### config.mk
export PLATFORM = ihp-sg13g2
export DESIGN_NAME = uart_rx_ctrl
export DESIGN_NICKNAME = d
export VERILOG_FILES = /design/src/rtl/uart_rx_ctrl.sv
export SDC_FILE = /design/constraint.sdc
export NUM_CORES = 1
export LEC_CHECK = 0
export BUFFER_PORTS_ARGS = -buffer_cell sg13g2_buf_4
export CORE_MARGIN = 25
export CORE_UTILIZATION = 54
export CTS_BUF_LIST = sg13g2_buf_8
export DETAILED_ROUTE_END_ITERATION = 7
export GPL_ROUTABILITY_DRIVEN = 0
export PLACE_DENSITY = 0.8
export RECOVER_POWER = 50
export SLEW_MARGIN = 5
export SYNTH_ARGS = -nofsm -noshare
export SYNTH_HDL_FRONTEND = slang
export SYNTH_SLANG_ARGS = --single-unit
### constraint.sdc
create_clock -name clk -period 1.1 [get_ports clk]
set_input_delay 0.055 -clock clk [delete_from_list [all_inputs] [get_ports clk]]
set_output_delay 0.055 -clock clk [all_outputs]
set_load 0.01 [all_outputs]
### src/rtl/uart_rx_ctrl.sv
// uart_rx_ctrl -- oversampling UART receiver with optional parity.
//
// Frames are a start bit (low), DWIDTH data bits LSB-first, an optional
// parity bit, and one stop bit (high). rx_in is synchronized before use.
// Each bit period is OVERSAMPLE clocks. The bit value is decided at
// edge_cnt == OVERSAMPLE/2+1.
//
// Optional feature macro: UART_RX_MAJORITY_EN
//   defined   -> the decision bit is the majority of rxs at
//                edge_cnt OVERSAMPLE/2-1, OVERSAMPLE/2 and OVERSAMPLE/2+1
//   undefined -> the decision bit is rxs sampled at edge_cnt OVERSAMPLE/2
//
// Ports:
//   clk          clock, rising edge
//   rst          asynchronous reset, active low
//   rx_in        serial line, idle high, asynchronous to clk
//   par_en       frame carries a parity bit (latched at frame start)
//   par_typ      0 = even parity, 1 = odd parity (latched at frame start)
//   p_data       last good received word
//   data_valid   one-cycle pulse on a good frame
//   parity_error parity mismatch on current/last frame
//   stop_error   stop bit sampled low
//   busy         receiver is not idle
module uart_rx_ctrl #(
  parameter int unsigned DWIDTH     = 8,
  parameter int unsigned OVERSAMPLE = 16
) (
  input  logic              clk,
  input  logic              rst,
  input  logic              rx_in,
  input  logic              par_en,
  input  logic              par_typ,
  output logic [DWIDTH-1:0] p_data,
  output logic              data_valid,
  output logic              parity_error,
  output logic              stop_error,
  output logic              busy
);

  localparam int unsigned EW = $clog2(OVERSAMPLE);
  localparam int unsigned BW = $clog2(DWIDTH);

  localparam logic [EW-1:0] EDGE_LAST = EW'(OVERSAMPLE - 1);
  localparam logic [EW-1:0] EDGE_MID  = EW'(OVERSAMPLE / 2);
  localparam logic [EW-1:0] EDGE_DEC  = EW'(OVERSAMPLE / 2 + 1);
  localparam logic [BW-1:0] BIT_LAST  = BW'(DWIDTH - 1);

  typedef enum logic [2:0] {
    IDLE,
    START,
    DATA,
    PARITY,
    STOP
  } state_t;

  state_t            state_q, state_d;
  logic              sync1_q, sync1_d;
  logic              rxs_q, rxs_d;
  logic [EW-1:0]     edge_cnt_q, edge_cnt_d;
  logic [BW-1:0]     bit_cnt_q, bit_cnt_d;
  logic [DWIDTH-1:0] shift_q, shift_d;
  logic [DWIDTH-1:0] p_data_q, p_data_d;
  logic              data_valid_q, data_valid_d;
  logic              parity_error_q, parity_error_d;
  logic              stop_error_q, stop_error_d;
  logic              par_en_q, par_en_d;
  logic              par_typ_q, par_typ_d;
  logic              samp_mid_q, samp_mid_d;
`ifdef UART_RX_MAJORITY_EN
  localparam logic [EW-1:0] EDGE_PRE = EW'(OVERSAMPLE / 2 - 1);
  logic              samp_pre_q, samp_pre_d;
`endif

  logic is_dec;
  logic is_wrap;
  logic dec_bit;
  logic exp_par;

  always_ff @(posedge clk or negedge rst) begin
    if (!rst) begin
      state_q        <= IDLE;
      sync1_q        <= 1'b1;
      rxs_q          <= 1'b1;
      edge_cnt_q     <= '0;
      bit_cnt_q      <= '0;
      shift_q        <= '0;
      p_data_q       <= '0;
      data_valid_q   <= 1'b0;
      parity_error_q <= 1'b0;
      stop_error_q   <= 1'b0;
      par_en_q       <= 1'b0;
      par_typ_q      <= 1'b0;
      samp_mid_q     <= 1'b1;
`ifdef UART_RX_MAJORITY_EN
      samp_pre_q     <= 1'b1;
`endif
    end else begin
      state_q        <= state_d;
      sync1_q        <= sync1_d;
      rxs_q          <= rxs_d;
      edge_cnt_q     <= edge_cnt_d;
      bit_cnt_q      <= bit_cnt_d;
      shift_q        <= shift_d;
      p_data_q       <= p_data_d;
      data_valid_q   <= data_valid_d;
      parity_error_q <= parity_error_d;
      stop_error_q   <= stop_error_d;
      par_en_q       <= par_en_d;
      par_typ_q      <= par_typ_d;
      samp_mid_q     <= samp_mid_d;
`ifdef UART_RX_MAJORITY_EN
      samp_pre_q     <= samp_pre_d;
`endif
    end
  end

  always_comb begin
    sync1_d        = rx_in;
    rxs_d          = sync1_q;
    state_d        = state_q;
    bit_cnt_d      = bit_cnt_q;
    shift_d        = shift_q;
    p_data_d       = p_data_q;
    data_valid_d   = 1'b0;
    parity_error_d = parity_error_q;
    stop_error_d   = stop_error_q;
    par_en_d       = par_en_q;
    par_typ_d      = par_typ_q;

    is_dec  = (edge_cnt_q == EDGE_DEC);
    is_wrap = (edge_cnt_q == EDGE_LAST);
    edge_cnt_d = is_wrap ? '0 : edge_cnt_q + EW'(1);

    // Earlier samples are held in flops so both decision modes resolve in
    // the same cycle (edge_cnt == OVERSAMPLE/2+1) with identical latency.
    samp_mid_d = (edge_cnt_q == EDGE_MID) ? rxs_q : samp_mid_q;
`ifdef UART_RX_MAJORITY_EN
    samp_pre_d = (edge_cnt_q == EDGE_PRE) ? rxs_q : samp_pre_q;
    dec_bit    = (samp_pre_q & samp_mid_q) | (samp_pre_q & rxs_q) |
                 (samp_mid_q & rxs_q);
`else
    dec_bit    = samp_mid_q;
`endif

    exp_par = par_typ_q ? ~^shift_q : ^shift_q;

    case (state_q)
      IDLE: begin
        edge_cnt_d = '0;
        bit_cnt_d  = '0;
        if (!rxs_q) begin
          state_d        = START;
          par_en_d       = par_en;
          par_typ_d      = par_typ;
          parity_error_d = 1'b0;
          stop_error_d   = 1'b0;
        end
      end
      START: begin
        if (is_dec && dec_bit) begin
          state_d    = IDLE;
          edge_cnt_d = '0;
        end else if (is_wrap) begin
          state_d = DATA;
        end
      end
      DATA: begin
        if (is_dec) begin
          shift_d = {dec_bit, shift_q[DWIDTH-1:1]};
        end
        if (is_wrap) begin
          if (bit_cnt_q == BIT_LAST) begin
            bit_cnt_d = '0;
            state_d   = par_en_q ? PARITY : STOP;
          end else begin
            bit_cnt_d = bit_cnt_q + BW'(1);
          end
        end
      end
      PARITY: begin
        if (is_dec) begin
          parity_error_d = (dec_bit != exp_par);
        end
        if (is_wrap) begin
          state_d = STOP;
        end
      end
      STOP: begin
        // Leave half a bit early so the next start edge is never missed.
        if (is_dec) begin
          stop_error_d = ~dec_bit;
          state_d      = IDLE;
          edge_cnt_d   = '0;
          if (!parity_error_q && dec_bit) begin
            data_valid_d = 1'b1;
            p_data_d     = shift_q;
          end
        end
      end
      default: begin
        state_d    = IDLE;
        edge_cnt_d = '0;
      end
    endcase
  end

  assign p_data       = p_data_q;
  assign data_valid   = data_valid_q;
  assign parity_error = parity_error_q;
  assign stop_error   = stop_error_q;
  assign busy         = (state_q != IDLE);

endmodule

## After elaboration in Yosys (flattened, before gate mapping)

Index checks and enable logic that the tools add are counted.
W data, S select, Z words.

- Register bits after elaboration: 34
- Output and inout port bits: 12
- Logic and storage cells: 76

- Reduce and logical (&&, ||, !) cells: 18
- Bitwise operators: 2
- Eq/ne operators: 16
- Multiplexer cells: 25
- $add $sub $neg: 2

Operators with widths:

| cell | number |
|---|---|
| $mux W3 | 10 |
| $pmux W3 S5 | 1 |
| $eq A4 B4 Y1 const B | 3 |
| $mux W4 | 3 |
| $ne A2 B2 Y1 const B | 6 |
| $pmux W4 S3 | 1 |
| $reduce_and A3 Y1 | 3 |
| $reduce_xnor A8 Y1 | 1 |
| $reduce_xor A8 Y1 | 1 |
| $mux W1 | 7 |
| $eq A3 B2 Y1 const B | 2 |
| $eq A3 B3 Y1 const B | 2 |
| $pmux W3 S2 | 1 |
| $reduce_and A2 Y1 | 3 |
| $reduce_and A6 Y1 | 1 |
| $reduce_bool A2 Y1 | 3 |
| $add A4 B1 Y4 const B | 1 |
| $pmux W1 S2 | 2 |
| $add A3 B1 Y3 const B | 1 |
| $eq A3 B1 Y1 const B | 1 |
| $logic_not A3 Y1 | 1 |
| $ne A3 B3 Y1 const B | 1 |
| $reduce_bool A3 Y1 | 1 |
| $logic_and A1 B1 Y1 | 2 |
| other kinds (4) | 5 |

## Logic depth before layout (Yosys ltp)

Gate-level depths: netlist (run 1).

- Depth after elaboration: 5
- Depth in mapped cells: 7
- Depth with buffers taken out: 5

## Worst setup path before layout (run 1)

Ideal clock, no wire load.

- Kind: reg-to-reg
- Start point: register edge_cnt_q[1]
- End point: register state_q[1]
- Required time: 0.982 ns
- Path buffers: 0
- Setup time: 0.118 ns
- Arrival time: 0.931 ns
- Path slack: 0.051 ns
- Stages on the path, launching flop included: 6
- Path through: dfrbpq_1 -> and4_1 -> nand4_1 -> a221oi_1 -> nand2b_2 -> mux2_1

- Word-level cells in the longest chain between the ends: 4
- Elaborated cells on any way between the ends: 10

RTL lines:

| element | RTL line | RTL |
|---|---|---|
| start, declared | 59 | `logic [EW-1:0] edge_cnt_q, edge_cnt_d;` |
| start signal, assigned | 101 | `edge_cnt_q <= edge_cnt_d;` |
| $eq A4 B4 Y1 | 130 | `is_dec = (edge_cnt_q == EDGE_DEC);` |
| $logic_and A1 B1 Y1 | 160 | `if (is_dec && dec_bit) begin` |
| $ne A3 B3 Y1 (no source line) / $mux W3 (equally long branches) | n/a |  |
| $reduce_and A6 Y1 (no source line) / $pmux W3 S5 (equally long branches) | n/a |  |
| end signal, assigned | 98 | `state_q <= state_d;` |
| end, declared | 56 | `state_t state_q, state_d;` |

Several ways; a longest one is shown, not always the timed one.
A chain may end at the register's enable or synchronous reset.

## Worst setup path in the final report (run 1)

- Start point: register edge_cnt_q[3]
- End point: register state_q[2]

Same word-level chain as after synthesis.

==> impl_results.md, run 1 <==
- Final WL: 5070 µm
- RSZ-0062 raised after global routing: yes
- Top-area cell type share of the netlist area: 0.558
- Post-Place Setup Slack: -0.0397 ns
- Effective utilization at floorplan: 0.563
- PortBufs: 16
- Drt pass-1 iters: 4
- Nets@finish: 200
- Clock Tree Buf Depth: 2
- Skew final: 0.00249 ns
- Slew headroom: 0.905
- DRC Markers: 0
- Initial antenna violation count: 0
- Register-to-Register Path Depth: 5
- Final setup margin: 0.00276 ns
- Final Util: 0.687
- VDD IR max: 9.03 mV
- Vias in the first global route: 1296
- Sequential share of the synthesized area: 0.558
- Part of the cycle the worst path needs: 0.997
- WL Metal4: 168 µm
- Worst Max-Slew Pin Slew: 0.239 ns
- Num CTS Buffers: 9
- Minimum clock period: 1.10 ns
- Vias/cell: 6.25
- Clock Pin Slew Worst Setup and Hold Paths: 0.03 ns
- Cells after Synth: 144
- Worst path arrival time: 1.12 ns
- Distinct cells, synth: 32
- Syn. warnings: 1
- Metal3 WL post-DR: 2210 µm
- Syn Nets: 149
- Fmax: 0.911 GHz
- Crit Path Max Fanout: 3
- IO Pins: 17
- Root cell of the clock tree: buf_8
- Slew Limit Fails: 0
- Synth area leader: dfrbpq_1
- Die W: 124 µm
- Hold_ws: 0.0801 ns
- Post-detail-place hpwl: 3810 µm
- Synth top area cells: dfrbpq_1 56%, mux2_1 13%, xnor2_1 5.8%, o21ai_1 2.4%, nand2_1 1.7%
- Total Power: 0.00417 W
- Share of cells above drive strength 1: 0.206
- TritonCTS clock tree: built
- Reg2reg start: edge_cnt_q[3]$_DFF_PN0_
- Mapped Avg Cell Area: 20.7 µm²
- Min-delay src: par_typ
- CP Class: register to register
- Die H: 124 µm
- Antenna Cells: 0
- LEAKAGE: 129 nW
- Pins over their fanout limit: 0
- Slack of the worst reg-to-reg path: 0.003 ns
- Worst-Skew Late Latency: 0.17 ns
- GRT Total Usage: 0.0494
- Data required, critical path: 1.12 ns
- Power Dens Cells: 1140 mW/mm²
- First-pass GRT wire length: 8420 µm
- Yosys reg bits: 34
- Mapped cell area: 0.00299 mm²
- N_taps: 0
- Max cap viols: 0
- Worst reg2reg path endpoint: state_q[2]$_DFFE_PN0P_
- Clock sink count: 34
- Wirelength per Cell: 25.5 µm
- DR vias: 1243
- Hold Vio Cnt, Final: 0
- Gr ovfl total: 0
- Htree depth: 3
- Largest net degree at the start of global routing: 9
- WL Metal2: 2690 µm
- Type of origin of the critical path: register
- DIE AREA: 0.0155 mm²
- Worst Hold End: par_typ_q$_DFFE_PN0P_
- DR iter-0 viols: 103
- Post-synthesis to final-layout area growth: 22.2%
- Hold WC Path Type: input pin to register
- DRT antenna net count: 0
- Worst Hold Depth: 2
- Final setup fails: 0
- Cell row count: 19
- Critical Path Sink Type: register
- Status: complete, no violations
- Core Region: 0.00531 mm²
-- layout make-up --
type / instances / area, µm²
fillers: 247 / 1660
multi-input cells: 98 / 1210
clock inverters: 6 / 32.7
clock buffers: 9 / 212
flip-flops and latches: 34 / 1670
repair buffers: 46 / 490
inverters: 6 / 32.7
-- registers in the layout (all words and copies together), names as in the netlist --
| register | flops |
|---|---|
| dec_bit | 1 |
| rxs_q | 1 |
| p_data | 8 |
| par_typ_q | 1 |
| parity_error | 1 |
| edge_cnt_q | 4 |
| stop_error | 1 |
| data_valid | 1 |
| shift_q | 8 |
| par_en_q | 1 |
| state_q | 3 |
| bit_cnt_q | 3 |
| rxs_d | 1 |
-- synthesized netlist by cell type, drive strengths merged --
cell type,instances
a21o,1
a21oi,5
a221oi,1
a22oi,2
and2,5
and4,1
buf,6
dfrbpq,34
inv,6
mux2,22
nand2,8
nand2b,7
nand3,3
nand3b,3
nand4,2
nor2,7
nor2b,4
nor3,4
nor4,1
o21ai,8
or2,1
xnor2,12
xor2,1
-- worst max path at each step --
stage / endpoint / cells past startpoint / from
finish: state_q[2]$_DFFE_PN0P_ / 5 / edge_cnt_q[3]$_DFF_PN0_
CTS: p_data[3]$_DFFE_PN0P_ / 6 / edge_cnt_q[0]$_DFF_PN0_
detailed placement: state_q[2]$_DFFE_PN0P_ / 5 / edge_cnt_q[3]$_DFF_PN0_
floorplan: state_q[1]$_DFFE_PN0P_ / 5 / edge_cnt_q[1]$_DFF_PN0_
global route: state_q[2]$_DFFE_PN0P_ / 5 / edge_cnt_q[1]$_DFF_PN0_
global placement: p_data[5]$_DFFE_PN0P_ / 6 / edge_cnt_q[0]$_DFF_PN0_
-- timing repair --
action | in CTS | in global routing
pin swaps | 3 | 5
resized for setup | 3 | 6
hold buffers | 0 | 1
endpoints found under the hold margin | 0 | 1
setup buffers | 4 | 5
endpoints found under the setup margin | 8 | 12
-- cells by family (layout without fill, tap and decap cells) --
group	after synthesis	after routing	share of synthesized area
buf+inv	12	67	0.0389
compound gates	17	17	0.0559
xor+xnor	13	13	0.0632
mux	22	22	0.134
flops	34	34	0.558
simple gates	46	46	0.151
-- worst max-delay path, stage by stage (launching register included) --
cell,delay (ns)
dfrbpq_2,0.19
and4_1,0.17
nand4_1,0.13
a221oi_1,0.23
nand2b_2,0.10
o21ai_1,0.13
-- per-stage QoR --
step,instance area (µm²),TNS (ns),cells
CTS,3590,0,194
detailed placement,3310,-0.0647,175
floorplan,2990,0,144
global placement,3310,0,175
finish,3650,0,199
global route,3650,-0.885,199
-- layer usage --
metal | vias to the layer above | share of wire | GRT usage
Metal1 | 635 | - | -
Metal2 | 579 | 0.53 | 0.127
Metal3 | 29 | 0.44 | 0.0764
Metal4 | 0 | 0.033 | 0
Metal5 | - | 0 | 0
-- where the power goes --
part | internal, W | switching, W | total (W)
Sequential | 0.00200 | 0.000153 | 0.00216
Clock | 0.000616 | 0.000347 | 0.000963
Combinational | 0.000532 | 0.000513 | 0.00105
Total | 0.00315 | 0.00101 | 0.00417
-- placed cells by master (no fill, tap or decap) --
| cell type | netlist | layout |
|---|---|---|
| dfrbpq_1 | 34 | 31 |
| buf_1 | 1 | 25 |
| mux2_1 | 22 | 22 |
| buf_4 | 3 | 15 |
| inv_1 | 6 | 12 |
| xnor2_1 | 12 | 12 |
| buf_8 | 1 | 11 |
| o21ai_1 | 8 | 8 |
| nand2_1 | 7 | 7 |
| nor2_1 | 6 | 6 |
| a21oi_1 | 5 | 5 |
| and2_1 | 4 | 4 |
| nand2b_1 | 5 | 4 |
| nor2b_1 | 3 | 3 |
| nand3_1 | 3 | 3 |
| nand2b_2 | 2 | 3 |
| nand3b_1 | 3 | 3 |
| dfrbpq_2 | 0 | 3 |
| buf_2 | 1 | 3 |
| nor3_2 | 2 | 2 |
| nand4_1 | 2 | 2 |
| a22oi_1 | 2 | 2 |
| nor3_1 | 2 | 2 |
| nor2b_2 | 1 | 1 |
| nand2_2 | 1 | 1 |
| nor2_2 | 1 | 1 |
| and2_2 | 1 | 1 |
| xor2_1 | 1 | 1 |
| and4_1 | 1 | 1 |
| nor4_1 | 1 | 1 |
| a221oi_1 | 1 | 1 |
| or2_1 | 1 | 1 |
| a21o_1 | 1 | 1 |
| dlygate4sd3_1 | 0 | 1 |
No activity file was read; power rests on OpenSTA's default activity.
==> inputs of run 2 (changes only) <==
Settings changed: CORE_MARGIN 25 to unset.
==> run 2 against run 1 <==
Against the previous run: non-clock buffer count fell by 10; hold slack improved by 0.0013 ns; clock skew barely moved; highest routed layer unchanged; flip-flop and latch count did not move; cell area shrank 2.7%; sequential power is essentially flat; critical path type unchanged; total power shrank 2.5%.
==> impl_results.md, run 2 (synthesized netlist as in run 1, its figures left out) <==
- Clock Pin Slew Worst Setup and Hold Paths: 0.03 ns (about the same)
- VDD IR max: 5.75 mV (-36%)
- GRT Total Usage: 0.0542 (+0.00479)
- Final setup fails: 0 (unchanged)
- Comb pwr share: 0.235 (-0.016)
- Hold_buf cts: 0 (unchanged)
- Die W: 109 µm (-12%)
- Slew headroom: 0.912 (+0.00720)
- Post-route cell area: 0.00355 mm² (-2.7%)
- Max cap viols: 0 (unchanged)
- Register area: 0.00167 mm² (+0.11%)
- TritonCTS clock tree: built
- Final setup margin: 0.0466 ns (+0.0439 ns)
- DP Area: 0.00327 mm² (-0.93%)
- Post-synthesis to final-layout area growth: 18.9%
- Clock sink count: 34 (unchanged)
- Nets@finish: 190 (-5.0%)
- Die H: 109 µm (-12%)
- N_taps: 0 (unchanged)
- Num CTS Buffers: 9 (unchanged)
- Fmax: 0.949 GHz (+4.2%)
- DIE AREA: 0.0120 mm² (-23%)
- Worst-Skew Late Latency: 0.16 ns (about the same)
- Critical Path Sink Type: register
- Core Region: 0.00531 mm² (unchanged)
- Largest net degree at the start of global routing: 9 (unchanged)
- Status: complete, no violations
- DRT antenna net count: 0 (unchanged)
- Power Dens Cells: 1140 mW/mm² (+0.15%)
- DR vias: 1148 (-7.6%)
- Antenna Cells: 0 (unchanged)
- Type of origin of the critical path: register
- Crit Path Max Fanout: 5 (+2)
- Htree depth: 3 (unchanged)
- RSZ-0062 raised after global routing: yes
- Most common cell after layout, fill and taps aside: dfrbpq_1
- Final WL: 4190 µm (-17%)
- Power Internal: 0.00312 W (-1.1%)
- Clock Tree Buf Depth: 2 (unchanged)
- Slew Limit Fails: 0 (unchanged)
- Sw Ratio: 0.232 (-0.0109)
- Wirelength per Cell: 22.1 µm (-13%)
- Hold Vio Cnt, Final: 0 (unchanged)
- Fillers: 242 (-2.0%)
- Hold WC Path Type: input pin to register
- Cell row count: 19 (unchanged)
- Pins over their fanout limit: 0 (unchanged)
- Post-Place Setup Slack: 0.000246 ns (+0.0400 ns)
- Worst Max-Slew Pin Slew: 0.221 ns (-0.0180 ns)
- DR iter-0 viols: 73 (-29%)
- LEAKAGE: 136 nW (+5.3%)
- Drt pass-1 iters: 4 (unchanged)
- Worst path arrival time: 1.10 ns (-0.02 ns)
- Root cell of the clock tree: buf_8
- Most frequent cells in the layout: 30 x dfrbpq_1, 22 x mux2_1, 18 x buf_1
- Effective utilization at floorplan: 0.563 (unchanged)
- Skew final: 0.00217 ns (-0.000315 ns)
- Post-detail-place hpwl: 3110 µm (-19%)
- Vias/cell: 6.07 (-2.8%)
- Part of the cycle the worst path needs: 0.958 (-0.0399)
- First-pass GRT wire length: 7230 µm (-14%)
- Seq pwr share: 0.530 (+0.012)
- Initial antenna violation count: 0 (unchanged)
- DRC Markers: 0 (unchanged)
- Share of cells above drive strength 1: 0.185 (-0.0208)
- Data required, critical path: 1.14 ns (+0.02 ns)
- CP Class: register to register
- Vias in the first global route: 1214 (-6.3%)
- Total Power: 0.00406 W (-2.5%)
- IO Pins: 17 (unchanged)
- Clk network pwr share: 0.235 (+0.004)
- Sw Pwr: 0.000944 W (-6.9%)
- Multi-input logic area: 0.00120 mm² (-0.45%)
- Minimum clock period: 1.05 ns (-0.0439 ns)
- PortBufs: 16 (unchanged)
- Gr ovfl total: 0 (unchanged)
[run 2: per-stage QoR]
| stage | setup TNS, ns | std cells | hold WS [ns] | util |
|---|---|---|---|---|
| 6_report | 0 | 189 | 0.0814 | 0.669 |
| 2_1_floorplan | 0 | 144 | 0.106 | - |
| 4_1_cts | 0 | 186 | 0.00400 | 0.666 |
| 5_1_grt | -0.0440 | 189 | 0.0699 | 0.669 |
| 3_5_place_dp | 0 | 170 | 0.186 | 0.617 |
| 3_3_place_gp | 0 | 170 | 0.180 | 0.617 |
[run 2: layout make-up]
class / instances / area share
inverter: 6 / 0.00920
multi-input combinational: 98 / 0.339
timing repair buffer: 36 / 0.111
sequential: 34 / 0.471
clock inverter: 6 / 0.00920
clock buffer: 9 / 0.0598
[run 2: final timing paths]
path                                               from                      to  slack, ns  cells past startpoint
worst max-delay path            edge_cnt_q[3]$_DFF_PN0_  state_q[1]$_DFFE_PN0P_       0.05                      6
worst max register to register  edge_cnt_q[3]$_DFF_PN0_  state_q[1]$_DFFE_PN0P_       0.05                      6
worst min register to register          rxs_d$_DFF_PN1_         rxs_q$_DFF_PN1_       0.20                      0
max in group asynchronous                           rst  shift_q[2]$_DFFE_PN0P_       0.46                      3
min in group asynchronous                           rst   p_data[1]$_DFFE_PN0P_       0.20                      1
worst min-delay path                            par_typ   par_typ_q$_DFFE_PN0P_       0.08                      2
[run 2: timing repair]
| item | CTS | global route |
|---|---|---|
| setup endpoints to repair | 2 | 8 |
| setup buffers | 1 | 3 |
| pin swaps | 2 | 3 |
| resized for setup | 4 | 1 |
[run 2: routing by layer]
layer	track usage	vias to the layer above	wire [µm]
Metal1	-	608	-
Metal3	0.0882	20	1900
Metal4	0	0	80
Metal2	0.135	520	2210
Metal5	0	-	0
[run 2: power by group through the flow]
stage / Sequential, W / Clock (W) / Combinational, W
finish: 0.00215 / 0.000952 / 0.000954
global route: 0.00218 / 0.00102 / 0.00106
CTS: 0.00216 / 0.000966 / 0.000930
detailed placement: 0.00216 / 0 / 0.000899
global placement: 0.00215 / 0 / 0.000873
floorplan: 0.00211 / 0 / 0.000795
[run 2: worst max-delay path, stage by stage (launching register included)]
cell      delay [ns]
dfrbpq_2        0.20
and4_1          0.17
nand4_1         0.10
a221oi_1        0.14
buf_2           0.12
nand2b_2        0.06
mux2_1          0.14
==> inputs of run 3 (changes only) <==
Settings changed: CELL_PAD_IN_SITES_DETAIL_PLACEMENT set to 1, CELL_PAD_IN_SITES_GLOBAL_PLACEMENT set to 2, CORE_UTILIZATION 54 to 38, PLACE_DENSITY 0.8 to 0.79.
==> run 3 against run 2 <==
Against the previous run: total power up 1.5%; global-route usage down 0.57 points; highest routed layer unchanged; sequential share of layout area down 0.69 points; critical path type unchanged; clock skew about the same; largest power group unchanged; critical endpoint is now p_data[5]$_DFFE_PN0P_; clock-buffer cell count unchanged.
==> impl_results.md, run 3 (synthesized netlist as in run 1, its figures left out) <==
- Share of cells above drive strength 1: 0.202 (+0.0169)
- Slowest stage cell, crit path: dfrbpq_2
- Num CTS Buffers: 9 (unchanged)
- First-pass GRT wire length: 8040 µm (+11%)
- Worst path arrival time: 1.15 ns (+0.05 ns)
- Effective utilization at floorplan: 0.389 (-0.174)
- Vias in the first global route: 1252 (+3.1%)
- Post-synthesis to final-layout area growth: 20.7%
- GRT Total Usage: 0.0485 (-0.00570)
- TritonCTS clock tree: built
- Status: complete, no violations
- IO Pins: 17 (unchanged)
- Post-route cell area: 0.00360 mm² (+1.5%)
- Min-delay src: par_typ
- Max cap viols: 0 (unchanged)
- DRC Markers: 0 (unchanged)
- CP cell instances: buf_2, nand2b_2, nor3_2, nand3b_1, buf_8, mux2_1
- LEAKAGE: 261 nW (+91%)
- Metal3 WL post-DR: 2150 µm (+13%)
- Clock Tree Buf Depth: 2 (unchanged)
- WP buf/inv: 2 (+1)
- DIE AREA: 0.0153 mm² (+28%)
- Clock Pin Slew Worst Setup and Hold Paths: 0.03 ns (about the same)
- Part of the cycle the worst path needs: 0.999 (+0.0411)
- Final WL: 4970 µm (+19%)
- DR vias: 1174 (+2.3%)
- Die H: 124 µm (+13%)
- Post-detail-place hpwl: 3690 µm (+19%)
- Total Power: 0.00412 W (+1.5%)
- Antenna Cells: 0 (unchanged)
- Slew headroom: 0.892 (-0.0200)
- CP Class: register to register
- Cell row count: 23 (+4)
- Htree depth: 3 (unchanged)
- Skew final: 0.00248 ns (+0.000303 ns)
- Slack of the worst reg-to-reg path: 0.001 ns (-0.05 ns)
- RSZ-0062 raised after global routing: yes
- Power Dens Cells: 1140 mW/mm² (about the same)
- WL Metal2: 2750 µm (+25%)
- DP Area: 0.00330 mm² (+0.66%)
- Crit path max-delay family: simple AND/OR/NAND/NOR gates
- Fmax: 0.910 GHz (-4.1%)
- Initial antenna violation count: 0 (unchanged)
- Core Region: 0.00768 mm² (+45%)
- Nets@finish: 194 (+2.1%)
- Clock sink count: 34 (unchanged)
- Pins over their fanout limit: 0 (unchanged)
- WL Metal4: 65 µm (-19%)
- DR iter-0 viols: 103 (+41%)
- Worst-Skew Late Latency: 0.17 ns (about the same)
- Slew Limit Fails: 0 (unchanged)
- Setup TNS: 0 ns (unchanged)
- Worst Max-Slew Pin Slew: 0.271 ns (+0.0501 ns)
- Gr ovfl total: 0 (unchanged)
- Register-to-Register Path Depth: 6 (unchanged)
- Final Util: 0.469 (-0.200)
- Final setup margin: 0.00137 ns (-0.0453 ns)
- Final setup fails: 0 (unchanged)
- Critical Path Sink Type: register
- Most common cell after layout, fill and taps aside: dfrbpq_1
- Die W: 124 µm (+13%)
- Root cell of the clock tree: buf_8
- N_taps: 0 (unchanged)
- Largest net degree at the start of global routing: 9 (unchanged)
- Most frequent cells in the layout: 30 x dfrbpq_1, 22 x mux2_1, 21 x buf_1
- Hold WC Path Type: input pin to register
- Wirelength per Cell: 25.7 µm (+16%)
- Worst Hold Depth: 2 (unchanged)
- Post-Place Setup Slack: -0.00271 ns (-0.00295 ns)
- Slowest stage delay, CP: 0.18 ns (-0.02 ns)
- DRT antenna net count: 0 (unchanged)
- Vias/cell: 6.08 (+0.15%)
- Crit Path Max Fanout: 8 (+3)
- Reg2reg start: edge_cnt_q[1]$_DFF_PN0_
- Drt pass-1 iters: 4 (unchanged)
- VDD IR max: 8.54 mV (+48%)
- Worst reg2reg path endpoint: p_data[5]$_DFFE_PN0P_
- Worst Hold End: par_typ_q$_DFFE_PN0P_
- PortBufs: 16 (unchanged)
- Hold Vio Cnt, Final: 0 (unchanged)
- Type of origin of the critical path: register
- Minimum clock period: 1.10 ns (+0.0453 ns)
- Data required, critical path: 1.15 ns (about the same)
-- run 3: cell types whose count changed in the layout (fill, tap and decap cells not counted) --
| cell | before | now |
|---|---|---|
| nand2b_2 | 2 | 3 |
| dlygate4sd3_1 | 0 | 1 |
| buf_8 | 10 | 11 |
| buf_4 | 12 | 14 |
| nand2b_1 | 5 | 4 |
| dlygate4sd2_1 | 4 | 1 |
| buf_1 | 18 | 21 |
-- run 3: worst max-delay path by stage --
stage,start,end,slack [ns],depth (start not counted)
detailed placement,edge_cnt_q[0]$_DFF_PN0_,state_q[1]$_DFFE_PN0P_,-0.003,5
global placement,edge_cnt_q[0]$_DFF_PN0_,state_q[1]$_DFFE_PN0P_,0.04,5
CTS,edge_cnt_q[3]$_DFF_PN0_,state_q[1]$_DFFE_PN0P_,0.002,5
global route,edge_cnt_q[3]$_DFF_PN0_,state_q[1]$_DFFE_PN0P_,-0.06,5
floorplan,edge_cnt_q[1]$_DFF_PN0_,state_q[1]$_DFFE_PN0P_,0.05,5
finish,edge_cnt_q[1]$_DFF_PN0_,p_data[5]$_DFFE_PN0P_,0.001,6
-- run 3: area by class of cell --
type	count	area [µm²]
clock buffer	9	212
clock inverter	6	32.7
fill	500	4080
inverter	6	32.7
multi-input combinational	98	1210
sequential	34	1670
timing repair buffer	40	443
-- run 3: timing repair --
item                                    in CTS  in global routing
resized for setup                            1                  6
setup buffers                                1                  3
endpoints found under the setup margin       1                 12
gates cloned                                 0                  0
pin swaps                                    1                  5
hold endpoints to repair                     1                  0
hold buffers                                 1                  0
-- run 3: worst register-to-register path, stage delays in order (launching register included) --
cell and delay [ns]:
dfrbpq_2 0.18, buf_2 0.08, nand2b_2 0.12, nor3_2 0.15
nand3b_1 0.17, buf_8 0.13, mux2_1 0.15
-- run 3: power by group --
part	switching (W)	total, W	internal [W]
clock	0.000354	0.000969	0.000615
sequential	0.000154	0.00216	0.00201
combinational	0.000478	0.000989	0.000512
total	0.000986	0.00412	0.00313
-- run 3: through the flow --
stage               hold slack, ns  cells
CTS                         0.0743    190
finish                      0.0781    193
global placement             0.176    173
global route                0.0701    193
detailed placement           0.179    173
floorplan                    0.106    144
-- run 3: routing by layer --
metal | GRT usage | share of wire | vias to the layer above
Metal5 | 0 | 0 | -
Metal4 | 0 | 0.013 | 0
Metal3 | 0.0746 | 0.43 | 12
Metal2 | 0.126 | 0.55 | 544
Metal1 | - | - | 618
